Note: the PDK is modified. The flow below ran on ASAP7 with modified .lib files, in which the cells' delays, pin capacitances and power were randomly rescaled. The results are therefore not those of the original ASAP7. The other PDK files (.lef, .gds, wire RC) are unchanged.

**src/rtl/rca4_seq_ctrl.sv**
```systemverilog
// Two-requester 16-bit adder sequencer: time-shares one external 4-bit ripple-carry adder
// over four nibble steps. Define RCA_SEQ_OVF_EN to add the rsp_ovf signed-overflow output.
module rca4_seq_ctrl (
  input  logic        clk,
  input  logic        rst,
  input  logic [1:0]  req_valid,
  output logic [1:0]  req_ready,
  input  logic [31:0] req_a,
  input  logic [31:0] req_b,
  input  logic [1:0]  req_ci,
  output logic        rsp_valid,
  input  logic        rsp_ready,
  output logic        rsp_id,
  output logic [15:0] rsp_sum,
  output logic        rsp_co,
`ifdef RCA_SEQ_OVF_EN
  output logic        rsp_ovf,
`endif
  output logic [3:0]  add_a,
  output logic [3:0]  add_b,
  output logic        add_ci,
  input  logic [3:0]  add_s,
  input  logic        add_co
);

  typedef enum logic [1:0] {StIdle, StRun, StDone} state_e;

  state_e      state_q, state_d;
  logic [1:0]  k_q, k_d;
  logic        ptr_q, ptr_d;
  logic [15:0] a_q, b_q, sum_q;
  logic        ci_q, id_q, carry_q;
  logic        grant_id;
  logic        accept;
`ifdef RCA_SEQ_OVF_EN
  logic        ovf_q;
`endif

  // Round-robin pick: a lone requester wins, a tie goes to the pointer.
  always_comb begin
    grant_id = 1'b0;
    case (req_valid)
      2'b01:   grant_id = 1'b0;
      2'b10:   grant_id = 1'b1;
      2'b11:   grant_id = ptr_q;
      default: grant_id = 1'b0;
    endcase
  end

  assign accept    = !rst && (state_q == StIdle) && (req_valid != 2'b00);
  assign req_ready = accept ? (2'b01 << grant_id) : 2'b00;

  always_comb begin
    state_d = state_q;
    k_d     = k_q;
    ptr_d   = ptr_q;
    add_a   = 4'h0;
    add_b   = 4'h0;
    add_ci  = 1'b0;
    case (state_q)
      StIdle: begin
        if (accept) begin
          state_d = StRun;
          k_d     = 2'd0;
          ptr_d   = ~grant_id;
        end
      end
      StRun: begin
        add_a  = a_q[{k_q, 2'b00} +: 4];
        add_b  = b_q[{k_q, 2'b00} +: 4];
        add_ci = (k_q == 2'd0) ? ci_q : carry_q;
        if (k_q == 2'd3) begin
          state_d = StDone;
          k_d     = 2'd0;
        end else begin
          k_d = k_q + 2'd1;
        end
      end
      StDone: begin
        if (rsp_ready) state_d = StIdle;
      end
      default: state_d = StIdle;
    endcase
    // Outputs read as zero for the whole reset cycle, not just after the edge.
    if (rst) begin
      add_a  = 4'h0;
      add_b  = 4'h0;
      add_ci = 1'b0;
    end
  end

  always_ff @(posedge clk) begin
    if (rst) begin
      state_q <= StIdle;
      k_q     <= 2'd0;
      ptr_q   <= 1'b0;
    end else begin
      state_q <= state_d;
      k_q     <= k_d;
      ptr_q   <= ptr_d;
    end
  end

  always_ff @(posedge clk) begin
    if (rst) begin
      a_q     <= 16'h0;
      b_q     <= 16'h0;
      ci_q    <= 1'b0;
      id_q    <= 1'b0;
      sum_q   <= 16'h0;
      carry_q <= 1'b0;
    end else begin
      if (accept) begin
        a_q  <= grant_id ? req_a[31:16] : req_a[15:0];
        b_q  <= grant_id ? req_b[31:16] : req_b[15:0];
        ci_q <= req_ci[grant_id];
        id_q <= grant_id;
      end
      if (state_q == StRun) begin
        sum_q[{k_q, 2'b00} +: 4] <= add_s;
        carry_q                  <= add_co;
      end
    end
  end

`ifdef RCA_SEQ_OVF_EN
  // Overflow uses the top result nibble straight from the adder in the last step.
  always_ff @(posedge clk) begin
    if (rst) begin
      ovf_q <= 1'b0;
    end else if (state_q == StRun && k_q == 2'd3) begin
      ovf_q <= (a_q[15] == b_q[15]) && (add_s[3] != a_q[15]);
    end
  end

  assign rsp_ovf = rsp_valid & ovf_q;
`endif

  assign rsp_valid = !rst && (state_q == StDone);
  assign rsp_sum   = rsp_valid ? sum_q : 16'h0;
  assign rsp_co    = rsp_valid & carry_q;
  assign rsp_id    = rsp_valid & id_q;

  a_grant_onehot: assert property (@(posedge clk) disable iff (rst) $onehot0(req_ready));

  a_rsp_hold: assert property (@(posedge clk) disable iff (rst)
    (rsp_valid && !rsp_ready) |=> (rsp_valid && $stable(rsp_sum) && $stable(rsp_id) &&
                                   $stable(rsp_co)));

endmodule

```
**config.mk**
```make
export PLATFORM = asap7
export DESIGN_NAME = rca4_seq_ctrl
export DESIGN_NICKNAME = d
export VERILOG_FILES = /design/src/rtl/rca4_seq_ctrl.sv
export SDC_FILE = /design/constraint.sdc
export NUM_CORES = 1
export LEC_CHECK = 0
export BUFFER_PORTS_ARGS = -buffer_cell BUFx2_ASAP7_75t_R
export CAP_MARGIN = 40
export CORE_ASPECT_RATIO = 0.75
export CORE_MARGIN = 0.75
export CORE_UTILIZATION = 50
export CORNER = WC
export DETAILED_ROUTE_END_ITERATION = 10
export GPL_ROUTABILITY_DRIVEN = 0
export PLACE_DENSITY = 0.8
export SETUP_SLACK_MARGIN = 15.0
export SYNTH_ARGS = -nofsm -noshare
export SYNTH_HDL_FRONTEND = slang
export SYNTH_SLANG_ARGS = --single-unit
export WC_NLDM_LIB_FILES = /design/modified/asap7sc7p5t_AO_RVT_SS_nldm_211120.lib /design/modified/asap7sc7p5t_INVBUF_RVT_SS_nldm_220122.lib /design/modified/asap7sc7p5t_OA_RVT_SS_nldm_211120.lib /design/modified/asap7sc7p5t_SIMPLE_RVT_SS_nldm_211120.lib /design/modified/asap7sc7p5t_SEQ_RVT_SS_nldm_220123.lib
```
**constraint.sdc**
```tcl
# times in ps, capacitances in fF
create_clock -name clk -period 470 [get_ports clk]
set_input_delay 0 -clock clk [delete_from_list [all_inputs] [get_ports clk]]
set_output_delay 0 -clock clk [all_outputs]
set_load 10 [all_outputs]
```
**asap7_excerpts/config.mk**
```make
# From asap7/config.mk (excerpt)
# A value set with ?= is a default, which the design's own settings replace.
export DONT_USE_CELLS          = *x1p*_ASAP7* *xp*_ASAP7*
export DONT_USE_CELLS          += SDF* ICG*
export MIN_ROUTING_LAYER       ?= M2
export MIN_CLK_ROUTING_LAYER   ?= M4
export MAX_ROUTING_LAYER       ?= M7
```
**asap7_excerpts/tech.lef**
```lef
# From asap7/lef/asap7_tech_1x_201209.lef (excerpt)
LAYER M1
  TYPE ROUTING ;
  DIRECTION VERTICAL ;
  PITCH 0.036 ;
  WIDTH 0.018 ;
END M1
LAYER M2
  TYPE ROUTING ;
  DIRECTION HORIZONTAL ;
  WIDTH 0.018 ;
  PITCH 0.045 0.036 ;
END M2
LAYER M3
  TYPE ROUTING ;
  DIRECTION VERTICAL ;
  PITCH 0.036 ;
  WIDTH 0.018 ;
END M3
LAYER M4
  TYPE ROUTING ;
  DIRECTION HORIZONTAL ;
  PITCH 0.048 ;
  WIDTH 0.024 ;
END M4
LAYER M5
  TYPE ROUTING ;
  DIRECTION VERTICAL ;
  PITCH 0.048 ;
  WIDTH 0.024 ;
END M5
LAYER M6
  TYPE ROUTING ;
  DIRECTION HORIZONTAL ;
  PITCH 0.064 ;
  WIDTH 0.032 ;
END M6
LAYER M7
  TYPE ROUTING ;
  DIRECTION VERTICAL ;
  PITCH 0.064 ;
  WIDTH 0.032 ;
  TYPE ROUTING ;
  DIRECTION VERTICAL ;
END M7
# From asap7/lef/asap7sc7p5t_28_R_1x_220121a.lef (excerpt)
SITE asap7sc7p5t
  CLASS CORE ;
  SIZE 0.054 BY 0.270 ;
END asap7sc7p5t
```
**asap7_excerpts/setRC.tcl**
```tcl
# From asap7/setRC.tcl (excerpt)
# Resistance in kohm and capacitance in fF, per um of wire. Final timing uses extracted values instead.
set_layer_rc -layer M2 -resistance 4.62311E-02 -capacitance 1.84542E-01
set_layer_rc -layer M3 -resistance 3.63251E-02 -capacitance 1.53955E-01
set_layer_rc -layer M4 -resistance 2.03083E-02 -capacitance 1.89434E-01
set_layer_rc -layer M5 -resistance 1.93005E-02 -capacitance 1.71593E-01
set_layer_rc -layer M6 -resistance 1.18619E-02 -capacitance 1.76146E-01
set_layer_rc -layer M7 -resistance 1.25311E-02 -capacitance 1.47030E-01
set_wire_rc -signal -resistance 3.23151E-02 -capacitance 1.73323E-01
set_wire_rc -clock -resistance 5.13971E-02 -capacitance 1.44549E-01
```
**asap7_excerpts/modified/cells.lib**
```liberty
/* Modified .lib (not the original ASAP7 values) */
/* Excerpt of the modified library that the flow read. It holds, for a selection of cell families,
   the type with the most total area after synthesis (run 1). Some cells of the worst setup path
   after layout (run 1) are included. Delay tables are given for some arcs of that path, cut to the
   rows and columns near its slews and loads. The other tables are samples, cut to their first index
   points. Units and nominal conditions, the same in each file, are given once. Other cells,
   attributes and tables are omitted. */
/* /design/modified/asap7sc7p5t_AO_RVT_SS_nldm_211120.lib (modified) */
library (asap7sc7p5t_AO_RVT_SS_nldm_211120) {
  delay_model : table_lookup;
  capacitive_load_unit (1,ff);
  leakage_power_unit : "1pW";
  time_unit : "1ps";
  voltage_unit : "1V";
  nom_voltage : 0.63;
  lu_table_template (delay_template_7x7_x1) {
    variable_1 : input_net_transition;
    variable_2 : total_output_net_capacitance;
  }
  power_lut_template (power_template_7x7_x1) {
    variable_1 : input_transition_time;
    variable_2 : total_output_net_capacitance;
  }
  cell (AO222x2_ASAP7_75t_R) {
    area : 0.17496;
    leakage_power () {
      value : 1691.66;
    }
    pin (Y) {
      direction : output;
      function : "(A1 * A2) + (B1 * B2) + (C1 * C2)";
      timing () {
        related_pin : "A1";
        timing_sense : positive_unate;
        timing_type : combinational;
        cell_rise (delay_template_7x7_x1) {
          index_1 ("5, 10");
          index_2 ("1.44, 2.88, 5.76");
          values ( \
            "55.5279, 65.0885, 81.1002", \
            "57.7848, 67.341, 83.3403" \
          );
        }
      }
      internal_power () {
        related_pin : "C2";
        when : "(!A1 * !A2 * !B1 * !B2 * C1)";
        rise_power (power_template_7x7_x1) {
          index_1 ("5, 10");
          index_2 ("1.44, 2.88, 5.76");
          values ( \
            "0.0969562, 0.100333, 0.104196", \
            "0.0962014, 0.0996393, 0.103495" \
          );
        }
      }
    }
    pin (A1) {
      direction : input;
      capacitance : 0.571636;
    }
    pin (A2) {
      direction : input;
      capacitance : 0.537927;
    }
    pin (B1) {
      direction : input;
      capacitance : 0.568165;
    }
    pin (B2) {
      direction : input;
      capacitance : 0.520073;
    }
    pin (C1) {
      direction : input;
      capacitance : 0.618615;
    }
    pin (C2) {
      direction : input;
      capacitance : 0.569608;
    }
  }
}
/* /design/modified/asap7sc7p5t_INVBUF_RVT_SS_nldm_220122.lib (modified) */
library (asap7sc7p5t_INVBUF_RVT_SS_nldm_211120) {
  lu_table_template (delay_template_7x7_x1) {
    variable_1 : input_net_transition;
    variable_2 : total_output_net_capacitance;
  }
  cell (BUFx2_ASAP7_75t_R) {
    area : 0.0729;
    leakage_power () {
      value : 678.924;
    }
    pin (Y) {
      direction : output;
      function : "A";
    }
    pin (A) {
      direction : input;
      capacitance : 0.64832;
    }
  }
  cell (BUFx3_ASAP7_75t_R) {
    area : 0.08748;
    pin (Y) {
      direction : output;
      function : "A";
      timing () {
        related_pin : "A";
        timing_sense : positive_unate;
        timing_type : combinational;
        cell_fall (delay_template_7x7_x1) {
          index_1 ("20, 40");
          index_2 ("5.76, 11.52");
          values ( \
            "36.3913, 45.6919", \
            "42.8532, 52.15" \
          );
        }
      }
    }
    pin (A) {
      direction : input;
      capacitance : 0.752265;
    }
  }
  cell (BUFx6f_ASAP7_75t_R) {
    area : 0.1458;
    pin (Y) {
      direction : output;
      function : "A";
      timing () {
        related_pin : "A";
        timing_sense : positive_unate;
        timing_type : combinational;
        cell_rise (delay_template_7x7_x1) {
          index_1 ("40, 80, 160");
          index_2 ("5.76, 11.52");
          values ( \
            "33.8628, 40.1492", \
            "42.6777, 49.0534", \
            "55.1475, 61.7165" \
          );
        }
      }
    }
    pin (A) {
      direction : input;
      capacitance : 1.43263;
    }
  }
  cell (INVx1_ASAP7_75t_R) {
    area : 0.04374;
    leakage_power () {
      value : 516.225;
    }
    pin (Y) {
      direction : output;
      function : "!A";
      timing () {
        related_pin : "A";
        timing_sense : negative_unate;
        timing_type : combinational;
        cell_rise (delay_template_7x7_x1) {
          index_1 ("5, 10");
          index_2 ("0.72, 1.44");
          values ( \
            "9.24051, 13.5997", \
            "10.8861, 15.2753" \
          );
        }
      }
    }
    pin (A) {
      direction : input;
      capacitance : 0.538252;
    }
  }
}
/* /design/modified/asap7sc7p5t_OA_RVT_SS_nldm_211120.lib (modified) */
library (asap7sc7p5t_OA_RVT_SS_nldm_211120) {
  lu_table_template (delay_template_7x7_x1) {
    variable_1 : input_net_transition;
    variable_2 : total_output_net_capacitance;
  }
  power_lut_template (power_template_7x7_x1) {
    variable_1 : input_transition_time;
    variable_2 : total_output_net_capacitance;
  }
  cell (OA211x2_ASAP7_75t_R) {
    area : 0.11664;
    leakage_power () {
      value : 1683.54;
    }
    pin (Y) {
      direction : output;
      function : "(A1 * B * C) + (A2 * B * C)";
      internal_power () {
        related_pin : "C";
        when : "(!A1 * A2 * B)";
        rise_power (power_template_7x7_x1) {
          index_1 ("5, 10, 20");
          index_2 ("1.44, 2.88, 5.76");
          values ( \
            "0.139878, 0.143544, 0.148755", \
            "0.13922, 0.142897, 0.148157", \
            "0.138062, 0.14203, 0.147217" \
          );
        }
      }
    }
    pin (A1) {
      direction : input;
      capacitance : 0.561122;
    }
    pin (A2) {
      direction : input;
      capacitance : 0.59694;
    }
    pin (B) {
      direction : input;
      capacitance : 0.452528;
    }
    pin (C) {
      direction : input;
      capacitance : 0.465193;
    }
  }
  cell (OA21x2_ASAP7_75t_R) {
    area : 0.10206;
    pin (Y) {
      direction : output;
      function : "(A1 * B) + (A2 * B)";
      timing () {
        related_pin : "A1";
        timing_sense : positive_unate;
        timing_type : combinational;
        cell_fall (delay_template_7x7_x1) {
          index_1 ("20, 40, 80");
          index_2 ("1.44, 2.88, 5.76");
          values ( \
            "49.8596, 56.4939, 67.343", \
            "55.7925, 62.383, 73.2413", \
            "65.425, 72.3893, 83.4771" \
          );
        }
      }
    }
    pin (A1) {
      direction : input;
      capacitance : 0.636126;
    }
    pin (A2) {
      direction : input;
      capacitance : 0.673226;
    }
    pin (B) {
      direction : input;
      capacitance : 0.659194;
    }
  }
}
/* /design/modified/asap7sc7p5t_SIMPLE_RVT_SS_nldm_211120.lib (modified) */
library (asap7sc7p5t_SIMPLE_RVT_SS_nldm_211120) {
  lu_table_template (delay_template_7x7_x1) {
    variable_1 : input_net_transition;
    variable_2 : total_output_net_capacitance;
  }
  cell (AND3x1_ASAP7_75t_R) {
    area : 0.08748;
    leakage_power () {
      value : 542.808;
    }
    pin (Y) {
      direction : output;
      function : "(A * B * C)";
      timing () {
        related_pin : "A";
        timing_sense : positive_unate;
        timing_type : combinational;
        cell_rise (delay_template_7x7_x1) {
          index_1 ("5, 10, 20");
          index_2 ("0.72, 1.44, 2.88");
          values ( \
            "32.363, 38.2503, 48.4639", \
            "33.5846, 39.4372, 49.68", \
            "36.3848, 42.2546, 52.4902" \
          );
        }
      }
    }
    pin (A) {
      direction : input;
      capacitance : 0.702295;
    }
    pin (B) {
      direction : input;
      capacitance : 0.65425;
    }
    pin (C) {
      direction : input;
      capacitance : 0.653239;
    }
  }
  cell (NAND2x1_ASAP7_75t_R) {
    area : 0.08748;
    leakage_power () {
      value : 724.129;
    }
    pin (Y) {
      direction : output;
      function : "(!A) + (!B)";
      timing () {
        related_pin : "B";
        timing_sense : negative_unate;
        timing_type : combinational;
        cell_fall (delay_template_7x7_x1) {
          index_1 ("20, 40");
          index_2 ("0.72, 1.44");
          values ( \
            "19.6593, 24.9425", \
            "25.376, 32.631" \
          );
        }
      }
    }
    pin (A) {
      direction : input;
      capacitance : 0.860156;
    }
    pin (B) {
      direction : input;
      capacitance : 0.859733;
    }
  }
  cell (NOR2x1_ASAP7_75t_R) {
    area : 0.08748;
    leakage_power () {
      value : 852.094;
    }
    pin (Y) {
      direction : output;
      function : "(!A * !B)";
      timing () {
        related_pin : "A";
        timing_sense : negative_unate;
        timing_type : combinational;
        cell_rise (delay_template_7x7_x1) {
          index_1 ("5, 10");
          index_2 ("0.72, 1.44");
          values ( \
            "20.917, 27.8922", \
            "23.3652, 30.3921" \
          );
        }
      }
    }
    pin (A) {
      direction : input;
      capacitance : 1.02482;
    }
    pin (B) {
      direction : input;
      capacitance : 1.04166;
    }
  }
  cell (OR3x1_ASAP7_75t_R) {
    area : 0.08748;
    leakage_power () {
      value : 540.783;
    }
    pin (Y) {
      direction : output;
      function : "(A) + (B) + (C)";
      timing () {
        related_pin : "A";
        timing_sense : positive_unate;
        timing_type : combinational;
        cell_rise (delay_template_7x7_x1) {
          index_1 ("5, 10, 20");
          index_2 ("0.72, 1.44");
          values ( \
            "20.5984, 25.8166", \
            "22.4657, 27.7097", \
            "26.1897, 31.4059" \
          );
        }
      }
    }
    pin (A) {
      direction : input;
      capacitance : 0.61508;
    }
    pin (B) {
      direction : input;
      capacitance : 0.572211;
    }
    pin (C) {
      direction : input;
      capacitance : 0.572795;
    }
  }
}
/* /design/modified/asap7sc7p5t_SEQ_RVT_SS_nldm_220123.lib (modified) */
library (asap7sc7p5t_SEQ_RVT_SS_nldm_220123) {
  lu_table_template (delay_template_7x7) {
    variable_1 : input_net_transition;
    variable_2 : total_output_net_capacitance;
  }
  power_lut_template (passive_power_template_7x1) {
    variable_1 : input_transition_time;
  }
  cell (DFFHQNx1_ASAP7_75t_R) {
    area : 0.2916;
    leakage_power () {
      value : 1196.33;
    }
    pin (QN) {
      direction : output;
      function : "IQN";
    }
    pin (CLK) {
      direction : input;
      capacitance : 0.598495;
      internal_power () {
        when : "(!D * !QN)";
        fall_power (passive_power_template_7x1) {
          index_1 ("5, 10");
          values ( \
            "0.392633, 0.390803" \
          );
        }
      }
    }
    pin (D) {
      direction : input;
      capacitance : 0.703133;
    }
    ff (IQN,IQNN) {
      clocked_on : "CLK";
      next_state : "!D";
    }
  }
  cell (DFFHQNx2_ASAP7_75t_R) {
    area : 0.30618;
    pin (QN) {
      direction : output;
      function : "IQN";
      timing () {
        related_pin : "CLK";
        timing_sense : non_unate;
        timing_type : rising_edge;
        cell_rise (delay_template_7x7) {
          index_1 ("80, 160");
          index_2 ("2.88, 5.76, 11.52");
          values ( \
            "104.778, 118.098, 139.623", \
            "118.814, 132.15, 153.682" \
          );
        }
      }
    }
    pin (CLK) {
      direction : input;
      capacitance : 0.600548;
    }
    pin (D) {
      direction : input;
      capacitance : 0.703607;
    }
    ff (IQN,IQNN) {
      clocked_on : "CLK";
      next_state : "!D";
    }
  }
}
```
(results with the modified .lib)
# Word level (Yosys, flattened, before mapping)
# Cells that the tools add are included.
dict set report totals {
  regBits 56
  output_inout_bits 30
}
dict set report op_classes {
  addsub 2
  order_cmp 1
  eq_ne 8
  shifts 5
  n_mux 22
  n_bitwise 3
  n_reduce_logical 11
}
# operator count
set ops {}
lappend ops {{two-way mux 16 bit} 3}
lappend ops {{indexed part select 16 x 5 -> 4 bit} 2}
lappend ops {{bitwise mux 16 bit} 1}
lappend ops {{two-way mux 4 bit} 4}
lappend ops {{variable shift 4 x 6 -> 16 bit, first input constant} 1}
lappend ops {{indexed part select 4 x 6 -> 16 bit} 1}
lappend ops {{two-way mux 2 bit} 6}
lappend ops {{equality test 2 bit, second input constant} 4}
lappend ops {{!= test 2 bit, second input constant} 3}
lappend ops {{negator 4 -> 6 bit} 1}
lappend ops {{case mux 2 bit (3 select lines)} 1}
lappend ops {{two-way mux 1 bit} 5}
lappend ops {{logical NOT 2 bit} 2}
lappend ops {{case mux 2 bit (2 select lines)} 1}
lappend ops {{AND reduction 2 bit} 2}
lappend ops {{nonzero test 2 bit} 2}
lappend ops {{logical AND 1 bit} 3}
lappend ops {{AND reduction 3 bit} 1}
lappend ops {{adder 2 x 1 -> 2 bit, second input constant} 1}
lappend ops {{AND 1 bit} 2}
lappend ops {{equality test 2 x 1 -> 1 bit, second input constant} 1}
lappend ops {{< comparator 1 x 2 -> 1 bit, second input constant} 1}
lappend ops {{case mux 1 bit (2 select lines)} 1}
lappend ops {{<< shifter 1 x 1 -> 2 bit, first input constant} 1}
lappend ops {{other kinds (2)} 2}

# Logic depth before layout (Yosys ltp)
# Gate-level depths: netlist (run 1).
dict set report logic_depth {
  depth_word 5
  mapped_depth 6
  ltp_nobuf 4
}

# Worst setup path after synthesis (run 1)
# Ideal clock, no wire load.
dict set report synth_path {
  path_kind {flip-flop to output port}
  start {reg state_q[0]}
  end {out rsp_sum[10]}
  arrival_ps 406.6
  slack_ps 63.4
  path_stages_with_launch 7
  n_path_buf 3
  path_cell_list {DFFHQNx1 BUFx3 INVx1 OR3x1 BUFx3 BUFx3 NOR2x1}
}
dict set report synth_between {
  elab_chain_len 3
}
# element line
set synth_rtl {}
lappend synth_rtl {{start, declared} 28} ;# state_e state_q, state_d;
lappend synth_rtl {{start signal, assigned} 94} ;# state_q <= StIdle;
lappend synth_rtl {{start signal, assigned} 98} ;# state_q <= state_d;
lappend synth_rtl {{equality test 2 bit} 139} ;# assign rsp_valid = !rst && (state_q == StDone);
lappend synth_rtl {{logical AND 1 bit} 139}
lappend synth_rtl {{two-way mux 16 bit} 140} ;# assign rsp_sum = rsp_valid ? sum_q : 16'h0;
lappend synth_rtl {{end, declared} 14} ;# output logic [15:0] rsp_sum,
# Every way passes these cells.

# Worst setup path in the final report (run 1)
dict set report layout_path {
  start {reg k_q[0]}
  end {out add_b[2]}
}
dict set report layout_between {
  elab_chain_len 3
}
# element line
set layout_rtl {}
lappend layout_rtl {{start, declared} 29} ;# logic [1:0] k_q, k_d;
lappend layout_rtl {{start signal, assigned} 99} ;# k_q <= k_d;
lappend layout_rtl {{indexed part select 16 x 5 -> 4 bit} 70} ;# add_b = b_q[{k_q, 2'b00} +: 4];
lappend layout_rtl {{two-way mux 4 bit} 60} ;# case (state_q)
lappend layout_rtl {{two-way mux 4 bit} 85} ;# if (rst) begin
lappend layout_rtl {{end, declared} 20} ;# output logic [3:0] add_b,
# Every way passes these cells.

# Use of the excerpt's cells after synthesis (run 1)
# lib_cell count total_area_um2
set synth_cell_usage {}
lappend synth_cell_usage {DFFHQNx1 56 16.330}
lappend synth_cell_usage {AO222x2 29 5.074}
lappend synth_cell_usage {OA211x2 35 4.082}
lappend synth_cell_usage {NAND2x1 35 3.062}
lappend synth_cell_usage {NOR2x1 20 1.750}
lappend synth_cell_usage {INVx1 39 1.706}
lappend synth_cell_usage {OA21x2 15 1.531}
lappend synth_cell_usage {BUFx2 14 1.021}
lappend synth_cell_usage {AND3x1 6 0.525}
lappend synth_cell_usage {BUFx3 6 0.525}
lappend synth_cell_usage {OR3x1 6 0.525}
lappend synth_cell_usage {BUFx6f 2 0.292}
lappend synth_cell_usage {{types not in the excerpt (13)} 21 2.595}
lappend synth_cell_usage {total 284 39.016}

# Cell delays on the worst setup path of the routed design (run 1)
# With extracted wires. A load is pins plus wire; the timer also models wire resistance, so a delay can differ from the table's value at that load.
dict set report layout_launch {
  path_kind {flip-flop to output port}
  launch_clk_at_ps 91.5
}
# lib_cell arc edges input_wire_delay_ps in_slew_ps fanout output_load_fF arc_delay_ps
set layout_arcs {}
lappend layout_arcs {DFFHQNx2 {CLK -> QN} {rise -> rise} 0.0 87.8 6 6.93 123.6}
lappend layout_arcs {BUFx6f {A -> Y} {rise -> rise} 0.4 70.7 9 8.76 43.2}
lappend layout_arcs {NAND2x1 {B -> Y} {rise -> fall} 1.8 28.3 1 1.01 24.4}
lappend layout_arcs {OA211x2 {B -> Y} {fall -> fall} 0.2 26.7 1 1.07 72.9}
lappend layout_arcs {OA21x2 {A1 -> Y} {fall -> fall} 0.1 28.0 1 1.28 51.5}
lappend layout_arcs {BUFx3 {A -> Y} {fall -> fall} 0.2 21.1 1 10.08 43.2}
dict set report layout_capture {
  arrival_ps 453.9
  t_required_ps 470.0
  slack_ps 16.1
}

(results with the modified .lib)
==> flow_summary_export.csv, run 1 <==
group,metric,value,unit
outcome,status,"completed",
cts,cts_buffer_depth,2,
timing,max_freq,2200,MHz
global_route,grt_max_degree,30,
floorplan,ioPinCount,106,
setup_path,required,470,ps
timing,period_needed,454,ps
synth,synthTopCellsByArea,"DFFHQNx1, AO222x2, OA211x2",
global_route,overflow,0,
setup_path,rrSetupSlack,24,ps
synth,async_flop_share,0,%
global_route,grt_usage,11.0,%
floorplan,die-height,9.15,um
cts,cts_htree_levels,2,
power_and_ir_drop,p_comb_share,27.2,%
detailed_routing,dr_wl_m3,574,um
synth,yosysMostFrequentCell,"DFFHQNx1",
synth,yosys_register_bits,56,
detailed_routing,totalWireLength,1110,um
cells_and_area,final_cells,594,
setup_path,critPathCaptureType,"output port",
worst_hold_path,hp-class,"in2reg",
power_and_ir_drop,irDropWorstVdd,1.90,mV
detailed_routing,routedWlPerCell,1.88,um
power_and_ir_drop,p_seq_share,49.7,%
setup_path,path_max_fanout,9,
setup_path,cp-start-kind,"flip-flop",
detailed_routing,wl_m2,360,um
timing,grt_setup_unrepaired,"yes",
detailed_routing,viasPerCell,6.73,
synth,synthDistinctLibCells,25,
cts,cts.sink_count,56,
timing,slew_violations,0,
cells_and_area,drive_above_1_share,68.0,%
power_and_ir_drop,switching_share,36.8,%
timing,slew_headroom,57.8,%
detailed_routing,drt_iter0_drc,143,
synth,yosys_warnings,1,
floorplan,die_area,107,um^2
power_and_ir_drop,p_switching,83.6,uW
placement,dp_hpwl,630,um
detailed_routing,wl_m4,119,um
cts,worstSkewPairLatency,93,ps
floorplan,core,76.7,um^2
synth,yosysTopAreaCellShare,41.9,%
timing,fin_setup_tns,0,ps
detailed_routing,drt.antenna.violating_nets,0,
floorplan,fp.dieW,11.7,um
cts,cts_tree,"built",
cts,path_clk_slew,95,ps
power_and_ir_drop,pwr-share-clk,23.0,%
power_and_ir_drop,powerDensity,3800,nW/um^2
power_and_ir_drop,p_leak,381,nW
floorplan,initial_core_util,50.8,%
synth,synth_nets,360,
synth,synth_commonest_cells,"DFFHQNx1, INVx1, NAND2x1, OA211x2, AO222x2",
timing,finalHoldViolCount,0,
cells_and_area,synthToLayoutAreaGrowth,53.1,%
floorplan,row_count,28,
placement,placedCellCount,431,
detailed_routing,vias,3995,
detailed_routing,drt_pass1_iterations,4,
synth,ys.flop_type,"DFFHQNx1",
timing,max_slew.worst_pin.slew,135,ps
timing,setup_viol_count_final,0,
cells_and_area,nNetsFinal,613,
cts,clock-root-buffer,"BUFx2",
power_and_ir_drop,internal_power,143,uW
detailed_routing,drc,0,
synth,yosysSeqAreaShare,41.9,%
run,maxCapViolCount,0,
setup_path,worstPathArrival,454,ps
synth,yosysTopAreaCell,"DFFHQNx1",
global_route,grt_pass1_wl,1560,um
cts,cts_buffers,5,
cells_and_area,fillers,354,
timing,fin_crit_sh,96.6,%
synth,netlist_area,39.0,um^2
setup_path,worstSetupPathType,"reg2out",
global_route,grt_pass1_vias,3622,
synth,netlist_instances,284,
timing,skew,13.2,ps
synth,avgSynthCellArea,0.137,um^2
placement,io_buffers,105,
cells_and_area,antenna-diode-count,0,
[layer usage]
layer  vias to the layer above  GRT usage (%)  share of wire [%]
M3                         342           22.5                 52
M2                        2037           23.6                 32
M5                           0           3.94                5.4
M7                           -              0                  0
M4                          83           3.39                 11
M6                           0              0                  0
M1                        1533              -                  -
[through the flow]
stage / power (mW) / util [%] / cell area (um^2) / setup slack [ps] / hold WS, ps
global placement: 0.162 / 61.1 / 46.9 / 40.5 / 55.3
finish: 0.227 / 77.8 / 59.7 / 16.1 / 4.76
global route: 0.233 / 77.8 / 59.7 / 4.85 / -0.914
CTS: 0.219 / 72.4 / 55.6 / 16.9 / -41.4
floorplan: 0.153 / - / 39.0 / 63.4 / 27.9
detailed placement: 0.163 / 61.1 / 46.9 / 34.7 / 55.3
[cell type report]
cell class	instances	area, um^2	area share, %
flip-flops and latches	56	16.4	27.4
clock inverters	1	0.117	0.195
multi-input cells	164	18.8	31.5
repair buffers	270	20.5	34.3
inverters	40	1.76	2.95
clock buffers	7	0.554	0.928
well taps	56	1.63	2.73
[what timing repair did]
| action | in CTS | in global routing |
|---|---|---|
| setup buffers | 5 | 1 |
| hold endpoints to repair | 55 | 23 |
| cloned | 0 | 2 |
| gates resized for setup | 9 | 37 |
| hold buffers | 102 | 45 |
| pin swaps | 0 | 1 |
| endpoints found under the setup margin | 27 | 59 |
[critical path, cell delays in order (launching register included)]
cell      delay, ps
DFFHQNx2        124
BUFx6f           43
NAND2x1          24
OA211x2          73
OA21x2           51
BUFx3            43
[flip-flops by register name, indices dropped and copies added, names as in the netlist]
name,cells
b_q,16
k_q,2
state_q,2
ptr_q,1
a_q,16
id_q,1
sum_q,16
carry_q,1
ci_q,1
[placed cells by master, fill, tap and decap left out]
cell type	count
DFFHQNx1	54
BUFx3	25
OAI21x1	1
BUFx5	2
OR4x2	1
AND3x1	5
AO21x1	2
INVx2	1
NOR2x1	20
BUFx6f	4
NAND2x2	1
OA21x2	15
AO22x1	4
DFFHQNx2	2
OA211x2	35
AND3x2	2
AOI211x1	2
AOI21x1	2
AND2x2	1
AND5x1	1
BUFx2	243
OR3x1	6
INVx6	1
NAND2x1	34
OR4x1	2
NOR2x2	1
AO222x2	29
INVx1	39
BUFx4f	3
[cells by family after synthesis]
family,share of synthesized area [%]
buffers and inverters,10.2
and+or+nand+nor,17.0
AOI/OAI and AO/OA,31.0
DFF,41.9
[path summary, 6_finish.rpt]
| path | cells past startpoint | from | endpoint |
|---|---|---|---|
| worst max register to register | 4 | state_q[1] | ci_q |
| worst min register to register | 1 | id_q | id_q |
| worst max-delay path | 5 | k_q[0] | add_b[2] |
| worst min-delay path | 4 | req_a[1] | a_q[1] |
[power by group through the flow]
stage | combinational [mW] | clock (mW) | sequential (mW)
floorplan | 0.0376 | 0 | 0.115
global placement | 0.0458 | 0 | 0.116
detailed placement | 0.0463 | 0 | 0.116
CTS | 0.0551 | 0.0516 | 0.112
global route | 0.0647 | 0.0549 | 0.114
finish | 0.0618 | 0.0523 | 0.113
(Power assumes the default switching activity.)
==> run 2: changes to the inputs <==
--- a/config.mk
+++ b/config.mk
@@ -13,6 +13,7 @@
 export CORNER = WC
 export DETAILED_ROUTE_END_ITERATION = 10
 export GPL_ROUTABILITY_DRIVEN = 0
+export MAX_ROUTING_LAYER = M5
 export PLACE_DENSITY = 0.8
 export SETUP_SLACK_MARGIN = 15.0
 export SYNTH_ARGS = -nofsm -noshare
(results with the modified .lib)
==> run 2 against run 1 <==
First-iteration DRC count decreased by 9.1%. Sequential share of layout area decreased by 0.13 points. Core utilization increased by 0.38 points. Clock power about the same. Hold slack got worse by 3.4 ps. Global-route usage increased by 2.8 points. Non-clock buffer count unchanged. Design area increased by 0.49%. Via count increased by 0.80%. Highest routed layer unchanged.
==> flow_summary_export.csv, run 2 (synthesis results as in run 1) <==
group,metric,value,unit
timing,slew_headroom,56.1,%
power_and_ir_drop,irDropWorstVdd,2.61,mV
detailed_routing,drt_iter0_drc,130,
detailed_routing,drt_pass1_iterations,4,
setup_path,crit_buf_inv,2,
setup_path,cp_top_family,"flip-flops",
worst_hold_path,hp-class,"in2reg",
setup_path,critPathCaptureType,"output port",
setup_path,worstSetupPathType,"reg2out",
floorplan,row_count,28,
timing,timing.final.ws_setup,10.1,ps
setup_path,slowest_delay,126,ps
cts,cts.sink_count,56,
cells_and_area,final_cells,594,
setup_path,required,470,ps
cells_and_area,drive_above_1_share,67.8,%
floorplan,initial_core_util,50.8,%
detailed_routing,routedWlPerCell,1.93,um
cts,cts_buffers,5,
detailed_routing,viasPerCell,6.78,
cells_and_area,synthToLayoutAreaGrowth,53.8,%
setup_path,slowest_stage,"DFFHQNx2",
floorplan,die-height,9.15,um
cells_and_area,layout_commonest_cell,"BUFx2",
floorplan,fp.dieW,11.7,um
floorplan,core,76.7,um^2
cells_and_area,top_regs,"a_q x16, b_q x16, sum_q x16",
global_route,grt_max_degree,30,
cells_and_area,antenna-diode-count,0,
detailed_routing,vias,4027,
setup_path,worstPathArrival,460,ps
placement,dp_hpwl,632,um
timing,fin_crit_sh,97.8,%
placement,placedCellCount,431,
detailed_routing,drc,0,
setup_path,crit_chain,"BUFx6f -> NAND2x1 -> OA211x2 -> OA21x2 -> BUFx3",
global_route,grt_pass1_wl,1530,um
detailed_routing,drt.antenna.violating_nets,0,
timing,fin_setup_tns,0,ps
timing,skew,14.5,ps
timing,max_slew.worst_pin.slew,141,ps
power_and_ir_drop,totalPowerFinal,228,uW
cts,cts_htree_levels,2,
global_route,grt_pass1_vias,3558,
cts,path_clk_slew,93,ps
cts,worstSkewPairLatency,95,ps
floorplan,die_area,107,um^2
setup_path,cp-start-kind,"flip-flop",
timing,period_needed,460,ps
power_and_ir_drop,powerDensity,3800,nW/um^2
run,maxCapViolCount,0,
floorplan,ioPinCount,106,
cts,cts_buffer_depth,2,
setup_path,path_max_fanout,9,
power_and_ir_drop,p_leak,383,nW
outcome,status,"completed",
cts,clock-root-buffer,"BUFx2",
cts,cts_tree,"built",
cells_and_area,nNetsFinal,613,
placement,io_buffers,105,
placement,place_ws,35.7,ps
timing,max_freq,2170,MHz
timing,finalHoldViolCount,0,
detailed_routing,totalWireLength,1150,um
timing,setup_viol_count_final,0,
global_route,grt_usage,13.8,%
cells_and_area,final_cell_mix,"BUFx2, DFFHQNx1, INVx1",
timing,slew_violations,0,
global_route,overflow,0,
timing,grt_setup_unrepaired,"yes",
[run 2: changes by cell type in the layout (fill, tap and decap cells not counted)]
cell          change
CKINVDCx6p67      +1
OR4x1             +1
INVx6             -1
BUFx2             -2
BUFx6f            +1
BUFx4             +1
BUFx4f            -1
BUFx3             +1
OR4x2             -1
[run 2: final timing paths]
kind | start | endpoint | slack, ps | cells past startpoint
worst max-delay path | k_q[0] | add_b[0] | 10 | 5
worst max register to register | state_q[0] | a_q[10] | 18 | 5
worst min register to register | id_q | id_q | 105 | 1
worst min-delay path | req_b[23] | b_q[7] | 1 | 4
[run 2: through the flow]
stage | hold WS (ps) | cell area (um^2) | util, %
after floorplan | 27.9 | 39.0 | -
after global placement | 55.3 | 46.9 | 61.1
after detailed placement | 53.9 | 46.9 | 61.1
after CTS | -42.5 | 55.8 | 72.6
after global routing | 0.0984 | 60.0 | 78.2
final | 1.41 | 60.0 | 78.2
[run 2: routing by layer]
layer	vias up	wire length, um	global-route usage [%]
M1	1533	-	-
M2	2061	370	23.6
M7	-	0	-
M5	0	69	4.98
M3	338	598	20.5
M4	95	107	2.86
M6	0	0	-
[run 2: layout make-up]
| cell class | instances | area, um^2 |
|---|---|---|
| repair buffers | 270 | 20.6 |
| multi-input cells | 164 | 18.8 |
| fillers | 343 | 16.7 |
| flip-flops and latches | 56 | 16.4 |
| inverters | 40 | 1.76 |
| well taps | 56 | 1.63 |
| clock buffers | 7 | 0.510 |
| clock inverters | 1 | 0.350 |
[run 2: report_power, final]
group / internal [mW] / switching, mW
registers: 0.107 / 0.00565
logic: 0.0272 / 0.0350
clock network: 0.00812 / 0.0445
[run 2: worst min-delay path, cell delays in order]
cell	delay (ps)
BUFx2	22
BUFx2	24
BUFx2	24
AO222x2	62
[run 2: repair_timing]
action,in CTS,in global routing
gates cloned,0,2
setup buffers,6,1
endpoints found under the hold margin,55,22
hold buffers,102,44
gates resized for setup,6,45
pin swaps,0,2
endpoints found under the setup margin,27,46
==> run 3: changes to the inputs <==
--- a/config.mk
+++ b/config.mk
@@ -8,13 +8,12 @@
 export BUFFER_PORTS_ARGS = -buffer_cell BUFx2_ASAP7_75t_R
 export CAP_MARGIN = 40
 export CORE_ASPECT_RATIO = 0.75
-export CORE_MARGIN = 0.75
 export CORE_UTILIZATION = 50
 export CORNER = WC
 export DETAILED_ROUTE_END_ITERATION = 10
 export GPL_ROUTABILITY_DRIVEN = 0
 export MAX_ROUTING_LAYER = M5
-export PLACE_DENSITY = 0.8
+export PLACE_DENSITY = 0.83
 export SETUP_SLACK_MARGIN = 15.0
 export SYNTH_ARGS = -nofsm -noshare
 export SYNTH_HDL_FRONTEND = slang
(results with the modified .lib)
==> run 3 against run 2 <==
Flip-flop and latch count is the same. Count of clock-buffer cells in the layout shrank 2. First-iteration DRC count shrank 1.5%. Clock power shrank 10%. Worst setup slack gained 6.6 ps. Critical path depth is the same. Largest power group unchanged. Register-to-register slack gained 7 ps. Sequential share of layout area grew 0.24 points. Hold slack gained 5.1 ps.
==> flow_summary_export.csv, run 3 (synthesis results as in run 1) <==
group,metric,value,unit
cells_and_area,fin_area,59.6,um^2
cells_and_area,final_cell_mix,"BUFx2, DFFHQNx1, INVx1",
timing,slew_violations,0,
detailed_routing,routedWlPerCell,1.87,um
timing,max_freq,2210,MHz
setup_path,slowest_delay,113,ps
cells_and_area,drive_above_1_share,68.5,%
cells_and_area,layout_commonest_cell,"BUFx2",
global_route,grt_max_degree,30,
setup_path,reg2reg_depth,5,
setup_path,path_max_fanout,18,
detailed_routing,drt.antenna.violating_nets,0,
cts,worstSkewPairLatency,92,ps
timing,skew,12.7,ps
setup_path,worstPathArrival,453,ps
timing,fin_setup_tns,0,ps
global_route,use_m3,21.5,%
worst_hold_path,hp-class,"in2reg",
global_route,grt_usage,13.4,%
global_route,grt_pass1_wl,1570,um
floorplan,fp.dieW,12.2,um
cts,clock-root-buffer,"BUFx2",
timing,max_slew.worst_pin.slew,114,ps
cts,cts_tree,"built",
timing,hold-worst-slack,6.52,ps
setup_path,crit_buf_inv,2,
detailed_routing,drt_pass1_iterations,4,
cells_and_area,antenna-diode-count,0,
worst_hold_path,min_path_cells,4,
cells_and_area,final_cells,592,
detailed_routing,totalWireLength,1110,um
cts,cts_buffer_depth,2,
floorplan,row_count,28,
setup_path,cp-start-kind,"flip-flop",
cts,path_clk_slew,85,ps
cells_and_area,top_regs,"a_q x16, b_q x16, sum_q x16",
placement,dp_hpwl,643,um
global_route,overflow,0,
setup_path,slowest_stage,"DFFHQNx2",
floorplan,die-height,9.65,um
placement,place_ws,35.0,ps
timing,setup_viol_count_final,0,
floorplan,ioPinCount,106,
timing,slew_headroom,64.3,%
placement,placedCellCount,432,
power_and_ir_drop,powerDensity,3720,nW/um^2
cts,cts.sink_count,56,
power_and_ir_drop,irDropWorstVdd,2.05,mV
setup_path,cp_top_family,"compound AO/OA/AOI/OAI gates",
cells_and_area,post-route-util,77.6,%
floorplan,core,76.7,um^2
run,maxCapViolCount,0,
placement,placed_cell_area,47.0,um^2
placement,io_buffers,105,
timing,period_needed,453,ps
cts,cts_htree_levels,2,
timing,finalHoldViolCount,0,
timing,grt_setup_unrepaired,"yes",
floorplan,die_area,118,um^2
detailed_routing,drt_iter0_drc,128,
power_and_ir_drop,totalPowerFinal,221,uW
detailed_routing,viasPerCell,6.70,
setup_path,worstSetupPathType,"reg2out",
global_route,use_m4,2.40,%
global_route,grt_pass1_vias,3536,
floorplan,initial_core_util,50.8,%
setup_path,crit_chain,"BUFx6f -> NAND2x1 -> OA211x2 -> OA21x2 -> BUFx2",
setup_path,rrSetupSlack,25,ps
power_and_ir_drop,p_leak,377,nW
timing,timing.final.ws_setup,16.7,ps
global_route,grt_use_m2,22.1,%
setup_path,critPathCaptureType,"output port",
cells_and_area,nNetsFinal,613,
setup_path,path_depth,5,
timing,fin_crit_sh,96.5,%
cts,cts_buffers,5,
detailed_routing,drc,0,
global_route,top_usage_layer,"M2",
cells_and_area,synthToLayoutAreaGrowth,52.7,%
detailed_routing,vias,3965,
setup_path,required,470,ps
outcome,status,"completed",
==> run 3: cell types whose count changed in the layout (fill, tap and decap cells not counted), moves of 2 or more <==
cell / before / now
BUFx6f: 5 / 3
OR4x1: 3 / 1
BUFx2: 241 / 245
OR4x2: 0 / 2
BUFx3: 26 / 24
==> run 3: final timing paths <==
kind | start | end
worst max-delay path | k_q[0] | add_b[1]
worst min-delay path | req_b[20] | b_q[4]
worst max register to register | state_q[1] | k_q[1]
worst min register to register | id_q | id_q
==> run 3: final cells by class <==
class / count / area, um^2
clock inverter: 1 / 0.102
fill: 324 / 17.2
inverter: 40 / 1.76
multi-input combinational: 164 / 18.9
sequential: 56 / 16.4
clock buffer: 5 / 0.365
timing repair buffer: 270 / 20.4
tap: 56 / 1.63
==> run 3: power breakdown <==
group          switching, mW  internal (mW)
clock network         0.0413        0.00589
logic                 0.0343         0.0270
registers            0.00519          0.107
==> run 3: worst register-to-register path, stage by stage (launching register included) <==
cell and delay, ps:
DFFHQNx2 130, OA211x2 103, AO21x1 68, AO21x1 61
AOI21x1 29, BUFx2 33
==> run 3: what timing repair did <==
action                                 in CTS  in global routing
gates resized for setup                     8                 35
endpoints found under the hold margin      55                 22
setup endpoints to repair                  30                 65
hold buffers                              102                 44
setup buffers                               8                  0
==> run 3: per-layer routing <==
metal / wire length, um / vias to the layer above
M7: 0 / -
M6: 0 / 0
M5: 73 / 0
M4: 112 / 86
M3: 567 / 328
M2: 353 / 2020
M1: - / 1531
